[config.mk]
export PLATFORM = ihp-sg13g2
export DESIGN_NAME = mips_multicycle_control
export DESIGN_NICKNAME = d
export VERILOG_FILES = /design/src/rtl/mips_ctrl_pkg.sv /design/src/rtl/mips_ctrl_decode.sv /design/src/rtl/mips_multicycle_control.sv
export SDC_FILE = /design/constraint.sdc
export NUM_CORES = 1
export LEC_CHECK = 0
export BUFFER_PORTS_ARGS = -buffer_cell sg13g2_buf_2
export CELL_PAD_IN_SITES_DETAIL_PLACEMENT = 1
export CELL_PAD_IN_SITES_GLOBAL_PLACEMENT = 1
export CORE_AREA = 22 22 121 124
export CTS_CLUSTER_SIZE = 7
export DETAILED_ROUTE_END_ITERATION = 12
export DIE_AREA = 0 0 143 146
export HOLD_SLACK_MARGIN = 0.02
export PLACE_DENSITY = 0.91
export RECOVER_POWER = 100
export REMOVE_ABC_BUFFERS = 1
export SYNTH_ARGS = -nofsm -noshare
export SYNTH_HDL_FRONTEND = slang
export SYNTH_SLANG_ARGS = --single-unit
[constraint.sdc]
create_clock -name clk -period 2.6 [get_ports clk]
set_clock_uncertainty 0.15 [all_clocks]
set_input_delay 0.52 -clock clk [delete_from_list [all_inputs] [get_ports clk]]
set_output_delay 0.52 -clock clk [all_outputs]
set_load 0.005 [all_outputs]
[src/rtl/mips_ctrl_pkg.sv]
// Shared constants and types for the multi-cycle MIPS main control unit.
package mips_ctrl_pkg;

  localparam int unsigned OP_W    = 6;
  localparam int unsigned STATE_W = 4;
  localparam int unsigned SEL_W   = 2;

  localparam logic [OP_W-1:0] OP_RTYPE = 6'b000000;
  localparam logic [OP_W-1:0] OP_LW    = 6'b100011;
  localparam logic [OP_W-1:0] OP_SW    = 6'b101011;
  localparam logic [OP_W-1:0] OP_BEQ   = 6'b000100;
  localparam logic [OP_W-1:0] OP_J     = 6'b000010;
  localparam logic [OP_W-1:0] OP_ADDI  = 6'b001000;

  typedef enum logic [STATE_W-1:0] {
    S_FETCH     = 4'd0,
    S_DECODE    = 4'd1,
    S_MEM_ADR   = 4'd2,
    S_MEM_RD    = 4'd3,
    S_MEM_WB    = 4'd4,
    S_MEM_WR    = 4'd5,
    S_EXEC      = 4'd6,
    S_R_WB      = 4'd7,
    S_BRANCH    = 4'd8,
    S_JUMP      = 4'd9,
    S_ADDI_EXEC = 4'd10,
    S_ADDI_WB   = 4'd11
  } state_t;

  localparam logic [SEL_W-1:0] ALU_OP_ADD   = 2'b00;
  localparam logic [SEL_W-1:0] ALU_OP_SUB   = 2'b01;
  localparam logic [SEL_W-1:0] ALU_OP_FUNCT = 2'b10;

  localparam logic [SEL_W-1:0] SRC_B_REG     = 2'b00;
  localparam logic [SEL_W-1:0] SRC_B_FOUR    = 2'b01;
  localparam logic [SEL_W-1:0] SRC_B_IMM     = 2'b10;
  localparam logic [SEL_W-1:0] SRC_B_IMM_SH2 = 2'b11;

  localparam logic [SEL_W-1:0] PC_SRC_ALU    = 2'b00;
  localparam logic [SEL_W-1:0] PC_SRC_ALUOUT = 2'b01;
  localparam logic [SEL_W-1:0] PC_SRC_JUMP   = 2'b10;

  typedef struct packed {
    logic             pc_write;
    logic             pc_write_cond;
    logic             i_or_d;
    logic             mem_read;
    logic             mem_write;
    logic             ir_write;
    logic             mem_to_reg;
    logic             reg_dst;
    logic             reg_write;
    logic             alu_src_a;
    logic [SEL_W-1:0] alu_src_b;
    logic [SEL_W-1:0] alu_op;
    logic [SEL_W-1:0] pc_source;
  } ctrl_word_t;

  function automatic logic is_legal_op(input logic [OP_W-1:0] op);
    return (op == OP_RTYPE) || (op == OP_LW) || (op == OP_SW) ||
           (op == OP_BEQ) || (op == OP_J) || (op == OP_ADDI);
  endfunction

endpackage

[src/rtl/mips_ctrl_decode.sv]
// Combinational state-to-control-word decoder; PC/IR writes in FETCH follow mem_ready.
module mips_ctrl_decode
  import mips_ctrl_pkg::*;
(
  input  state_t     state,
  input  logic       mem_ready,
  output ctrl_word_t ctrl
);

  always_comb begin
    ctrl = '0;
    case (state)
      S_FETCH: begin
        ctrl.mem_read  = 1'b1;
        ctrl.ir_write  = mem_ready;
        ctrl.pc_write  = mem_ready;
        ctrl.alu_src_b = SRC_B_FOUR;
      end
      S_DECODE:  ctrl.alu_src_b = SRC_B_IMM_SH2;
      S_MEM_ADR: begin
        ctrl.alu_src_a = 1'b1;
        ctrl.alu_src_b = SRC_B_IMM;
      end
      S_MEM_RD: begin
        ctrl.mem_read = 1'b1;
        ctrl.i_or_d   = 1'b1;
      end
      S_MEM_WB: begin
        ctrl.reg_write  = 1'b1;
        ctrl.mem_to_reg = 1'b1;
      end
      S_MEM_WR: begin
        ctrl.mem_write = 1'b1;
        ctrl.i_or_d    = 1'b1;
      end
      S_EXEC: begin
        ctrl.alu_src_a = 1'b1;
        ctrl.alu_op    = ALU_OP_FUNCT;
      end
      S_R_WB: begin
        ctrl.reg_write = 1'b1;
        ctrl.reg_dst   = 1'b1;
      end
      S_BRANCH: begin
        ctrl.alu_src_a     = 1'b1;
        ctrl.alu_op        = ALU_OP_SUB;
        ctrl.pc_write_cond = 1'b1;
        ctrl.pc_source     = PC_SRC_ALUOUT;
      end
      S_JUMP: begin
        ctrl.pc_write  = 1'b1;
        ctrl.pc_source = PC_SRC_JUMP;
      end
      S_ADDI_EXEC: begin
        ctrl.alu_src_a = 1'b1;
        ctrl.alu_src_b = SRC_B_IMM;
      end
      S_ADDI_WB: ctrl.reg_write = 1'b1;
      default:   ctrl = '0;
    endcase
  end

endmodule

[src/rtl/mips_multicycle_control.sv]
// Multi-cycle MIPS main control FSM: sequencing, opcode latch, retired-instruction counter.
module mips_multicycle_control
  import mips_ctrl_pkg::*;
#(
  parameter int unsigned INSTR_CNT_W = 32
) (
  input  logic                   clk,
  input  logic                   rst_n,
  input  logic [OP_W-1:0]        opcode,
  input  logic                   mem_ready,
  output logic                   pc_write,
  output logic                   pc_write_cond,
  output logic                   i_or_d,
  output logic                   mem_read,
  output logic                   mem_write,
  output logic                   ir_write,
  output logic                   mem_to_reg,
  output logic                   reg_dst,
  output logic                   reg_write,
  output logic                   alu_src_a,
  output logic [SEL_W-1:0]       alu_src_b,
  output logic [SEL_W-1:0]       alu_op,
  output logic [SEL_W-1:0]       pc_source,
  output logic [STATE_W-1:0]     state,
  output logic                   illegal_op,
  output logic [INSTR_CNT_W-1:0] instr_count
);

  state_t                 state_q;
  state_t                 state_d;
  logic [OP_W-1:0]        op_q;
  logic [INSTR_CNT_W-1:0] cnt_q;
  logic                   retire;
  ctrl_word_t             ctrl;

  // State register, opcode latch (captured in DECODE) and retired-instruction counter.
  always_ff @(posedge clk or negedge rst_n) begin
    if (!rst_n) begin
      state_q <= S_FETCH;
      op_q    <= '0;
      cnt_q   <= '0;
    end else begin
      state_q <= state_d;
      if (state_q == S_DECODE) op_q <= opcode;
      if (retire) cnt_q <= cnt_q + INSTR_CNT_W'(1);
    end
  end

  always_comb begin
    state_d = S_FETCH;
    retire  = 1'b0;
    case (state_q)
      S_FETCH:  state_d = mem_ready ? S_DECODE : S_FETCH;
      S_DECODE: begin
        if ((opcode == OP_LW) || (opcode == OP_SW)) state_d = S_MEM_ADR;
        else if (opcode == OP_RTYPE)                state_d = S_EXEC;
        else if (opcode == OP_BEQ)                  state_d = S_BRANCH;
        else if (opcode == OP_J)                    state_d = S_JUMP;
        else if (opcode == OP_ADDI)                 state_d = S_ADDI_EXEC;
        else                                        state_d = S_FETCH;
      end
      S_MEM_ADR:   state_d = (op_q == OP_LW) ? S_MEM_RD : S_MEM_WR;
      S_MEM_RD:    state_d = mem_ready ? S_MEM_WB : S_MEM_RD;
      S_MEM_WR: begin
        state_d = mem_ready ? S_FETCH : S_MEM_WR;
        retire  = mem_ready;
      end
      S_EXEC:      state_d = S_R_WB;
      S_ADDI_EXEC: state_d = S_ADDI_WB;
      S_MEM_WB, S_R_WB, S_BRANCH, S_JUMP, S_ADDI_WB: begin
        state_d = S_FETCH;
        retire  = 1'b1;
      end
      default:     state_d = S_FETCH;
    endcase
  end

  mips_ctrl_decode u_decode (
    .state     (state_q),
    .mem_ready (mem_ready),
    .ctrl      (ctrl)
  );

  // Every output is held at zero while reset is asserted.
  always_comb begin
    pc_write      = rst_n & ctrl.pc_write;
    pc_write_cond = rst_n & ctrl.pc_write_cond;
    i_or_d        = rst_n & ctrl.i_or_d;
    mem_read      = rst_n & ctrl.mem_read;
    mem_write     = rst_n & ctrl.mem_write;
    ir_write      = rst_n & ctrl.ir_write;
    mem_to_reg    = rst_n & ctrl.mem_to_reg;
    reg_dst       = rst_n & ctrl.reg_dst;
    reg_write     = rst_n & ctrl.reg_write;
    alu_src_a     = rst_n & ctrl.alu_src_a;
    alu_src_b     = rst_n ? ctrl.alu_src_b : '0;
    alu_op        = rst_n ? ctrl.alu_op : '0;
    pc_source     = rst_n ? ctrl.pc_source : '0;
    state         = rst_n ? STATE_W'(state_q) : '0;
    illegal_op    = rst_n & (state_q == S_DECODE) & ~is_legal_op(opcode);
    instr_count   = rst_n ? cnt_q : '0;
  end

endmodule

==> results of run 1 <==
area by class of cell:
cell class              instances  share of cell area, %
inverters                      13                   1.41
clock inverters                 6                  0.651
multi-input cells             204                   41.9
clock buffers                   9                   2.60
repair buffers                 83                   12.4
flip-flops and latches         42                   41.0
per-layer routing:
metal	vias up	part of all wire, %
Metal5	-	0
Metal1	1118	-
Metal2	1006	61
Metal4	0	1.1
Metal3	28	38
sequential cells by signal (all words and copies together) (netlist names):
register / flops
op_q: 6
cnt_q: 32
state_q: 4
kinds of logic after synthesis:
logic type / after synthesis
XOR/XNOR: 34
AO/OA/AOI/OAI: 21
AND/OR/NAND/NOR: 143
flip-flops: 42
multiplexers: 6
buffers and inverters: 27
cells in the final DEF (no fill, tap or decap), types with 8 or more instances in the layout:
cell type         n
sg13g2_buf_1     72
sg13g2_dfrbpq_1  42
sg13g2_and2_1    28
sg13g2_nor2_1    25
sg13g2_nand2_1   22
sg13g2_inv_1     19
sg13g2_xnor2_1   19
sg13g2_xor2_1    15
sg13g2_nor4_1    14
sg13g2_nor3_1    12
sg13g2_buf_2     11
sg13g2_o21ai_1   10
sg13g2_buf_4      9
sg13g2_nand4_1    8
sg13g2_nand3_1    8
worst max-delay path, cell delays in order:
cell           delay (ns)
sg13g2_buf_1         0.14
sg13g2_buf_1         0.16
sg13g2_inv_1         0.16
sg13g2_buf_1         0.19
sg13g2_nor2_1        0.10
sg13g2_buf_1         0.10
per-stage QoR:
stage	total power, mW	hold WS, ns	setup WS (ns)	utilization [%]
after global routing	1.44	0.156	0.429	51.6
final	1.39	0.139	0.545	51.6
after CTS	1.40	0.139	0.587	53.2
after global placement	1.12	0.115	0.615	51.5
after detailed placement	1.12	0.127	0.553	51.5
after floorplan	1.05	0.105	0.654	-
cell usage after synthesis (all sizes together), types with 2 or more instances:
cell type,number,share of area [%]
a21oi,5,1.0
a22oi,6,1.5
and2,28,5.8
and3,4,1.2
and4,3,0.99
buf,14,2.6
dfrbpq,42,47
inv,13,1.6
mux2,6,2.5
nand2,22,3.7
nand2b,6,1.2
nand3,8,1.6
nand4,8,2.0
nor2,25,4.1
nor2b,6,1.2
nor3,12,3.5
nor4,14,3.7
o21ai,10,2.1
or2,3,0.62
or3,2,0.58
xnor2,19,6.3
xor2,15,4.9
worst paths after layout:
check                                        endpoint  cells after the start            startpoint  slack (ns)
worst max register to register  cnt_q[23]$_DFFE_PN0P_                      6  cnt_q[2]$_DFFE_PN0P_        0.69
min in group asynchronous         op_q[3]$_DFFE_PN0P_                      1                 rst_n        0.43
worst max-delay path                  instr_count[23]                      6                 rst_n        0.55
max in group asynchronous       cnt_q[31]$_DFFE_PN0P_                      4                 rst_n        1.26
worst min register to register    op_q[1]$_DFFE_PN0P_                      2   op_q[1]$_DFFE_PN0P_        0.14
worst min-delay path              op_q[1]$_DFFE_PN0P_                      2   op_q[1]$_DFFE_PN0P_        0.14
report_power, final:
group	switching (mW)	internal [mW]
clock network	0.148	0.134
logic	0.0741	0.0692
registers	0.0325	0.929
total	0.254	1.13
==> impl_metrics.tcl, run 1 <==
set metrics [dict create \
    number_of_design_rule_violations_left_by_the_first_detailed_router_iteration 194 \
    hpwlAfterDp_um 7760 \
    rsz_0062_raised_after_global_routing "false" \
    metal3_usage_pct 8.59 \
    starting_density_of_the_core_pct 45.3 \
    clock_latency_late_sink_ns 0.23 \
    dpl.cell_count 342 \
    timing.critical_path.arrival_ns 1.38 \
    report.final.setup_viol 0 \
    viasPerCell 6.03 \
    post-route-min-period_ns 2.05 \
    antenna_cells 0 \
    crit_type "in2out" \
    antenna_left 0 \
    clock_tree.root_cell "sg13g2_buf_4" \
    dr_wl_metal4_um 103 \
    critPathCaptureType "output port" \
    floorplan.io_pins 62 \
    vias 2152 \
    placed_cell_area_um2 5010 \
    layout.filler_cells 716 \
    netlist_area_before_placement_um2 4400 \
    path_max_fanout 8 \
    vdd_ir_drop_max_uv 2370 \
    core-area_um2 9720 \
    grt_remaining_overflow 0 \
    grtUsagemetal4_pct 0 \
    regArea_um2 2060 \
    main_combinational_cell_family_by_area_after_synthesis "simple AND/OR/NAND/NOR gates" \
    synth.yosys.seq_area_share_pct 46.7 \
    layout-drive-gt1-share_pct 5.60 \
    number_of_buffers_created_by_cts 9 \
    max_fanout_violation_count 0 \
    power_density_nw_per_um2 276 \
    cts_tree "done" \
    postCtsSetupBuffers 0 \
    ctsHtreeMaxLevel 3 \
    dr_wl_metal3_um 3660 \
    chipWidth_um 143 \
    critPathRequiredTime_ns 1.93 \
    leakage_power_nw 273 \
    die_area_um2 20900 \
    timing.critical_path.from_type "input port" \
    grt_most_used_layer "Metal2" \
    fin_crit_sh_pct 79.0 \
    status "finished, final reports clean" \
    drt_wl_total_um 9580 \
    final-instance-count-excl-fill 357 \
    n_tap_cell 0 \
    multi_input_combinational_cell_area_um2 2100 \
    first_global_vias 2262 \
    yosysWarnings 1 \
    place.gp.congestion 0.490 \
    antenna_found_initial 0 \
    wl_per_cell_um 26.8 \
    maxSlewViolCount 0 \
    yosys.cell_types.count 29 \
    clk_pin_slew_ns 0.04 \
    groute.layer.metal2.usage_pct 17.9 \
    sinks_on_clock_net 42 \
    worst-slew-pin-transition_ns 0.403 \
    post-route-cell-area_um2 5020 \
    worst_slew_margin_relative_to_its_limit_pct 83.9 \
    post_synth_xor_area_fraction_pct 11.2 \
    final.setup.tns_ns 0 \
    post_cts.resized_instances 0 \
    buffer_ports.inserted 61 \
    cts.hold.buffers_added 0 \
    placementRows 26 \
    synth_cells 273 \
    drc 0 \
    report.final.hold_viol_count 0 \
    routedLengthmetal2_um 5820 \
    synthMuxAreaShare_pct 2.47 \
    grt_pass1_wl_um 14900 \
    cap_violations 0 \
    synth_compound_gate_area_share_pct 4.57 \
    postSynthRegisterBits 42 \
    combined_global_route_utilization_of_all_metal_layers_pct 6.38 \
    post_layout_nets 362 \
    clk_path_buf_depth 2 \
    post_synthesis_mean_instance_area_um2 16.1 \
    layout-area-overhead-vs-synth_pct 13.9 \
    yosys.area_share.simple_pct 30.8 \
    die_height_um 146 \
    dominantRegCellSynth "sg13g2_dfrbpq_1" \
    clock.fmax_mhz 487 \
    worstHoldPathType "reg2reg" \
    drt_pass1_iterations 4 \
    grt_max_degree 9 \
]
Note: power is estimated with default switching activity, not from simulation.
==> run 2, diff against run 1 <==
--- a/config.mk
+++ b/config.mk
@@ -8,12 +8,12 @@
 export BUFFER_PORTS_ARGS = -buffer_cell sg13g2_buf_2
 export CELL_PAD_IN_SITES_DETAIL_PLACEMENT = 1
 export CELL_PAD_IN_SITES_GLOBAL_PLACEMENT = 1
-export CORE_AREA = 22 22 121 124
+export CORE_AREA = 22 22 130 133
 export CTS_CLUSTER_SIZE = 7
 export DETAILED_ROUTE_END_ITERATION = 12
-export DIE_AREA = 0 0 143 146
+export DIE_AREA = 0 0 152 155
 export HOLD_SLACK_MARGIN = 0.02
-export PLACE_DENSITY = 0.91
+export PLACE_DENSITY = 0.82
 export RECOVER_POWER = 100
 export REMOVE_ABC_BUFFERS = 1
 export SYNTH_ARGS = -nofsm -noshare
==> constraint.sdc (replaced) <==
create_clock -name clk -period 1.8 [get_ports clk]
set_clock_uncertainty 0.15 [all_clocks]
set_input_delay 0.36 -clock clk [delete_from_list [all_inputs] [get_ports clk]]
set_output_delay 0.36 -clock clk [all_outputs]
set_load 0.005 [all_outputs]
==> run 2 against run 1 <==
Effect of this change: total power is 45% higher; cell area is 2.1% higher; clock power up 45%; final cell count increased by 2.0%; critical path depth decreased by 2; die area grew 13%; hold slack lost 0.0067 ns; combinational power increased by 51%; critical endpoint is now illegal_op.
==> impl_metrics.tcl, run 2 (synthesis gave the netlist of run 1 again) <==
set metrics [dict create \
    status "finished, final reports clean" \
    rr_startpoint "cnt_q[2]$_DFFE_PN0P_" \
    buffer_ports.inserted 61 \
    reg2reg_depth 7 \
    groute.layer.metal2.usage_pct 16.5 \
    hold_path_startpoint "cnt_q[31]$_DFFE_PN0P_" \
    starting_density_of_the_core_pct 37.4 \
    antenna_left 0 \
    clock.fmax_mhz 605 \
    post_layout_nets 369 \
    chipWidth_um 152 \
    hpwlAfterDp_um 8040 \
    placed_cell_area_um2 5080 \
    mostFrequentLayoutCell "sg13g2_buf_1" \
    vias 2154 \
    combined_global_route_utilization_of_all_metal_layers_pct 5.95 \
    grt_max_degree 9 \
    timing.critical_path.arrival_ns 1.14 \
    post-route-min-period_ns 1.65 \
    grt_most_used_layer "Metal2" \
    leakage_power_nw 395 \
    critPathRequiredTime_ns 1.29 \
    die_area_um2 23600 \
    critPathCaptureType "output port" \
    viasPerCell 5.92 \
    clk_pin_slew_ns 0.04 \
    hold_depth 1 \
    first_global_vias 2342 \
    postCtsSetupBuffers 0 \
    report.final.hold_viol_count 0 \
    floorplan.io_pins 62 \
    final-instance-count-excl-fill 364 \
    critical_path.max_stage_delay_ns 0.29 \
    fin_crit_sh_pct 91.8 \
    grt_remaining_overflow 0 \
    placementRows 29 \
    clock_tree.root_cell "sg13g2_buf_4" \
    path_cells "nor2b_1 > nand2_2 > nor4_1 > buf_1" \
    number_of_buffers_created_by_cts 9 \
    number_of_design_rule_violations_left_by_the_first_detailed_router_iteration 129 \
    worst-slew-pin-transition_ns 0.325 \
    post-route-cell-area_um2 5120 \
    final_critical_path_setup_slack_ns 0.147 \
    sinks_on_clock_net 42 \
    cap_violations 0 \
    ctsHtreeMaxLevel 3 \
    dr_wl_metal3_um 4020 \
    dr_wl_metal4_um 188 \
    path_max_fanout 6 \
    crit_type "reg2out" \
    grt_pass1_wl_um 16000 \
    rsz_0062_raised_after_global_routing "false" \
    worst_slew_margin_relative_to_its_limit_pct 87.0 \
    whs_endpoint "cnt_q[31]$_DFFE_PN0P_" \
    drt_wl_total_um 9920 \
    final.setup.tns_ns 0 \
    antenna_found_initial 0 \
    drc 0 \
    die_height_um 155 \
    report.final.setup_viol 0 \
    largest_reg_flops 32 \
    antenna_cells 0 \
    clk_path_buf_depth 2 \
    grtUsagemetal4_pct 0.139 \
    final_cell_mix "71 x sg13g2_buf_1, 42 x sg13g2_dfrbpq_1, 28 x sg13g2_and2_1, 25 x sg13g2_nor2_1, 20 x sg13g2_nand2_1" \
    cts_tree "done" \
    routedLengthmetal2_um 5710 \
    maxSlewViolCount 0 \
    timing.critical_path.from_type "flip-flop" \
    drt_pass1_iterations 4 \
    cts.hold.buffers_added 0 \
    reg2reg_slack_ns 0.21 \
    metal3_usage_pct 8.35 \
    place.gp.congestion 0.521 \
    vdd_ir_drop_max_uv 4830 \
    dpl.cell_count 349 \
    wl_per_cell_um 27.3 \
    n_tap_cell 0 \
    reg_top3 "cnt_q (32), op_q (6), state_q (4)" \
    core-area_um2 11800 \
    preCtsSetupSlack_ns 0.142 \
    cpMaxStageDelayCell "sg13g2_nor2b_1" \
    power_density_nw_per_um2 394 \
    worstReg2RegEnd "cnt_q[17]$_DFFE_PN0P_" \
    layout-drive-gt1-share_pct 8.52 \
    worstHoldPathType "reg2reg" \
    largest-register "cnt_q" \
    layout-area-overhead-vs-synth_pct 16.3 \
    max_fanout_violation_count 0 \
    clock_latency_late_sink_ns 0.23 \
    finish.utilization_pct 43.5 \
]
-- run 2: cell count changes in the layout (fill, tap and decap cells not counted), sizes merged --
cell	delta
buf	+7
-- run 2: worst max-delay path by stage --
stage / from / to / cells after the start
final: state_q[0]$_DFF_PN0_ / illegal_op / 4
after detailed placement: mem_ready / cnt_q[17]$_DFFE_PN0P_ / 8
after global placement: mem_ready / cnt_q[17]$_DFFE_PN0P_ / 8
after floorplan: mem_ready / cnt_q[24]$_DFFE_PN0P_ / 5
after CTS: state_q[1]$_DFF_PN0_ / pc_write / 6
after global routing: state_q[1]$_DFF_PN0_ / pc_write / 6
-- run 2: per-layer routing --
| metal | vias up | share of wire [%] |
|---|---|---|
| Metal1 | 1137 | - |
| Metal2 | 995 | 58 |
| Metal3 | 22 | 41 |
| Metal4 | 0 | 1.9 |
| Metal5 | - | 0 |
-- run 2: area by class of cell --
cell class | instances | area [µm²]
flip-flops and latches | 42 | 2060
inverters | 13 | 70.8
clock buffers | 9 | 131
multi-input cells | 204 | 2120
fillers | 885 | 6660
clock inverters | 6 | 32.7
repair buffers | 90 | 713
-- run 2: critical path: cells and delay by family, from the launching register on --
| kind | cells | cell delay [ns] |
|---|---|---|
| buf+inv | 1 | 0.12 |
| flops | 1 | 0.22 |
| simple gates | 3 | 0.58 |
-- run 2: repair_timing --
item | CTS | global route
gates resized for setup | 0 | 4
hold endpoints to repair | 0 | 0
endpoints found under the setup margin | 0 | 4
-- run 2: where the power goes --
group / total [mW] / switching [mW] / internal (mW)
Clock: 0.410 / 0.216 / 0.194
Combinational: 0.216 / 0.110 / 0.106
Sequential: 1.39 / 0.0494 / 1.34
-- run 2: stage by stage --
| stage | hold slack, ns | total power [mW] |
|---|---|---|
| 2_1_floorplan | 0.105 | 1.51 |
| 3_3_place_gp | 0.117 | 1.62 |
| 3_5_place_dp | 0.124 | 1.63 |
| 4_1_cts | 0.136 | 2.04 |
| 5_1_grt | 0.153 | 2.10 |
| 6_report | 0.132 | 2.02 |
==> run 3, diff against run 2 <==
--- a/config.mk
+++ b/config.mk
@@ -8,12 +8,13 @@
 export BUFFER_PORTS_ARGS = -buffer_cell sg13g2_buf_2
 export CELL_PAD_IN_SITES_DETAIL_PLACEMENT = 1
 export CELL_PAD_IN_SITES_GLOBAL_PLACEMENT = 1
-export CORE_AREA = 22 22 130 133
+export CORE_AREA = 22 22 128 131
+export CTS_BUF_LIST = sg13g2_buf_8
 export CTS_CLUSTER_SIZE = 7
 export DETAILED_ROUTE_END_ITERATION = 12
-export DIE_AREA = 0 0 152 155
+export DIE_AREA = 0 0 150 153
 export HOLD_SLACK_MARGIN = 0.02
-export PLACE_DENSITY = 0.82
+export PLACE_DENSITY = 0.84
 export RECOVER_POWER = 100
 export REMOVE_ABC_BUFFERS = 1
 export SYNTH_ARGS = -nofsm -noshare
==> constraint.sdc (replaced) <==
create_clock -name clk -period 1.8 [get_ports clk]
set_clock_uncertainty 0.15 [all_clocks]
set_input_delay 0.09 -clock clk [delete_from_list [all_inputs] [get_ports clk]]
set_output_delay 0.09 -clock clk [all_outputs]
set_load 0.005 [all_outputs]
==> run 3 against run 2 <==
Effect of this change: combinational power is essentially flat; cell area grew 2.3%; register-to-register slack gained 0.03 ns; largest power group unchanged; sequential cell count unchanged.
==> impl_metrics.tcl, run 3 (synthesis gave the netlist of run 1 again) <==
set metrics [dict create \
    final.setup.tns_ns 0 \
    largest-register "cnt_q" \
    finish.utilization_pct 46.9 \
    grt_pass1_wl_um 15500 \
    drt_wl_total_um 9810 \
    ctsHtreeMaxLevel 3 \
    worstReg2RegEnd "cnt_q[17]$_DFFE_PN0P_" \
    rr_startpoint "cnt_q[2]$_DFFE_PN0P_" \
    cts.hold.buffers_added 6 \
    critPathRequiredTime_ns 1.56 \
    largest_reg_flops 32 \
    path_cells "dlygate4sd3_1 > buf_2 > buf_1 > nand2b_1 > nor2_1 > and3_1 > or2_1 > buf_1" \
    hold_depth 3 \
    floorplan.io_pins 62 \
    antenna_cells 0 \
    timing.critical_path.buf_inv 4 \
    dpl.cell_count 346 \
    mostFrequentLayoutCell "sg13g2_buf_1" \
    vias 2174 \
    number_of_buffers_created_by_cts 9 \
    reg2reg_slack_ns 0.24 \
    post-route-min-period_ns 1.56 \
    cts_tree "done" \
    drt_pass1_iterations 4 \
    grt_max_degree 9 \
    cpMaxStageDelayCell "sg13g2_dlygate4sd3_1" \
    report.final.setup_viol 0 \
    post_cts.resized_instances 0 \
    whs_endpoint "state_q[0]$_DFF_PN0_" \
    layout-area-overhead-vs-synth_pct 19.0 \
    fin_hold_ws_ns 0.0348 \
    post-route-cell-area_um2 5240 \
    critical_path.most_common_cell "sg13g2_buf_1" \
    die_area_um2 23000 \
    rsz_0062_raised_after_global_routing "false" \
    layout-drive-gt1-share_pct 5.99 \
    worst_slew_margin_relative_to_its_limit_pct 85.1 \
    final_cell_mix "75 x sg13g2_buf_1, 42 x sg13g2_dfrbpq_1, 28 x sg13g2_and2_1, 25 x sg13g2_nor2_1, 22 x sg13g2_nand2_1" \
    first_global_vias 2379 \
    clock_latency_late_sink_ns 0.18 \
    path_max_fanout 8 \
    antenna_found_initial 0 \
    sinks_on_clock_net 42 \
    wl_per_cell_um 26.7 \
    report.final.hold_viol_count 0 \
    power_density_nw_per_um2 430 \
    viasPerCell 5.92 \
    antenna_left 0 \
    die_height_um 153 \
    clk_pin_slew_ns 0.03 \
    vdd_ir_drop_max_uv 3340 \
    final-instance-count-excl-fill 367 \
    clock_tree.root_cell "sg13g2_buf_8" \
    core-area_um2 11200 \
    worst-slew-pin-transition_ns 0.373 \
    fin_crit_sh_pct 86.9 \
    cap_violations 0 \
    postCtsSetupBuffers 0 \
    hpwlAfterDp_um 7600 \
    n_tap_cell 0 \
    critPathCaptureType "output port" \
    crit_type "in2out" \
    critical_path.max_stage_delay_ns 0.35 \
    clock.fmax_mhz 639 \
    placed_cell_area_um2 5030 \
    timing.critical_path.from_type "input port" \
    starting_density_of_the_core_pct 39.4 \
    drc 0 \
    clk_path_buf_depth 2 \
    place.gp.congestion 0.533 \
    leakage_power_nw 354 \
    chipWidth_um 150 \
    timing.critical_path.arrival_ns 1.32 \
    hold_path_startpoint "opcode[1]" \
    placementRows 28 \
    combined_global_route_utilization_of_all_metal_layers_pct 6.06 \
    status "finished, final reports clean" \
    worst_path_dominant_cell_family "buffers and inverters" \
    number_of_design_rule_violations_left_by_the_first_detailed_router_iteration 129 \
    buffer_ports.inserted 61 \
    reg_top3 "cnt_q (32), op_q (6), state_q (4)" \
    maxSlewViolCount 0 \
    max_fanout_violation_count 0 \
    post_layout_nets 372 \
    worstHoldPathType "in2reg" \
    reg2reg_depth 7 \
    grt_remaining_overflow 0 \
]
run 3: changes by cell type in the layout (fill, tap and decap cells not counted), sizes merged:
cell / delta
buf: -3
dlygate4sd3: +6
run 3: worst max path at each step:
stage / startpoint / end / slack [ns] / cells past startpoint
floorplan: state_q[1]$_DFF_PN0_ / cnt_q[24]$_DFFE_PN0P_ / 0.02 / 5
global placement: cnt_q[2]$_DFFE_PN0P_ / cnt_q[17]$_DFFE_PN0P_ / 0.33 / 7
detailed placement: cnt_q[2]$_DFFE_PN0P_ / cnt_q[21]$_DFFE_PN0P_ / 0.29 / 7
CTS: rst_n / pc_write / 0.24 / 8
global route: cnt_q[2]$_DFFE_PN0P_ / cnt_q[21]$_DFFE_PN0P_ / 0.09 / 7
finish: rst_n / pc_write / 0.24 / 8
run 3: power breakdown:
part | internal (mW) | switching, mW | total [mW]
clock network | 0.377 | 0.259 | 0.636
logic | 0.108 | 0.110 | 0.218
registers | 1.35 | 0.0507 | 1.40
run 3: worst register-to-register path, stage delays in order (launching register included):
cell and delay, ns:
sg13g2_dfrbpq_1 0.25, sg13g2_nand4_1 0.18, sg13g2_nor3_1 0.16, sg13g2_nand4_1 0.13, sg13g2_buf_1 0.16, sg13g2_buf_1 0.14
sg13g2_nor3_1 0.13, sg13g2_xor2_1 0.13
run 3: per-stage QoR:
step / setup WS, ns / total power, mW
2_1_floorplan: 0.0201 / 1.51
4_1_cts: 0.243 / 2.27
5_1_grt: 0.0871 / 2.33
3_3_place_gp: 0.333 / 1.62
6_report: 0.235 / 2.25
3_5_place_dp: 0.286 / 1.63
run 3: final cells by class:
type	instances	area [µm²]
Timing Repair Buffer	93	751
Clock buffer	9	212
Sequential cell	42	2060
Fill cell	819	5940
Clock inverter	6	32.7
Inverter	13	70.8
Multi-Input combinational cell	204	2110
run 3: layer usage:
| metal | wire (µm) | global-route usage [%] | vias up |
|---|---|---|---|
| Metal1 | - | - | 1139 |
| Metal2 | 5700 | 16.5 | 1019 |
| Metal3 | 4030 | 8.60 | 16 |
| Metal4 | 85 | 0 | 0 |
| Metal5 | 0 | 0 | - |
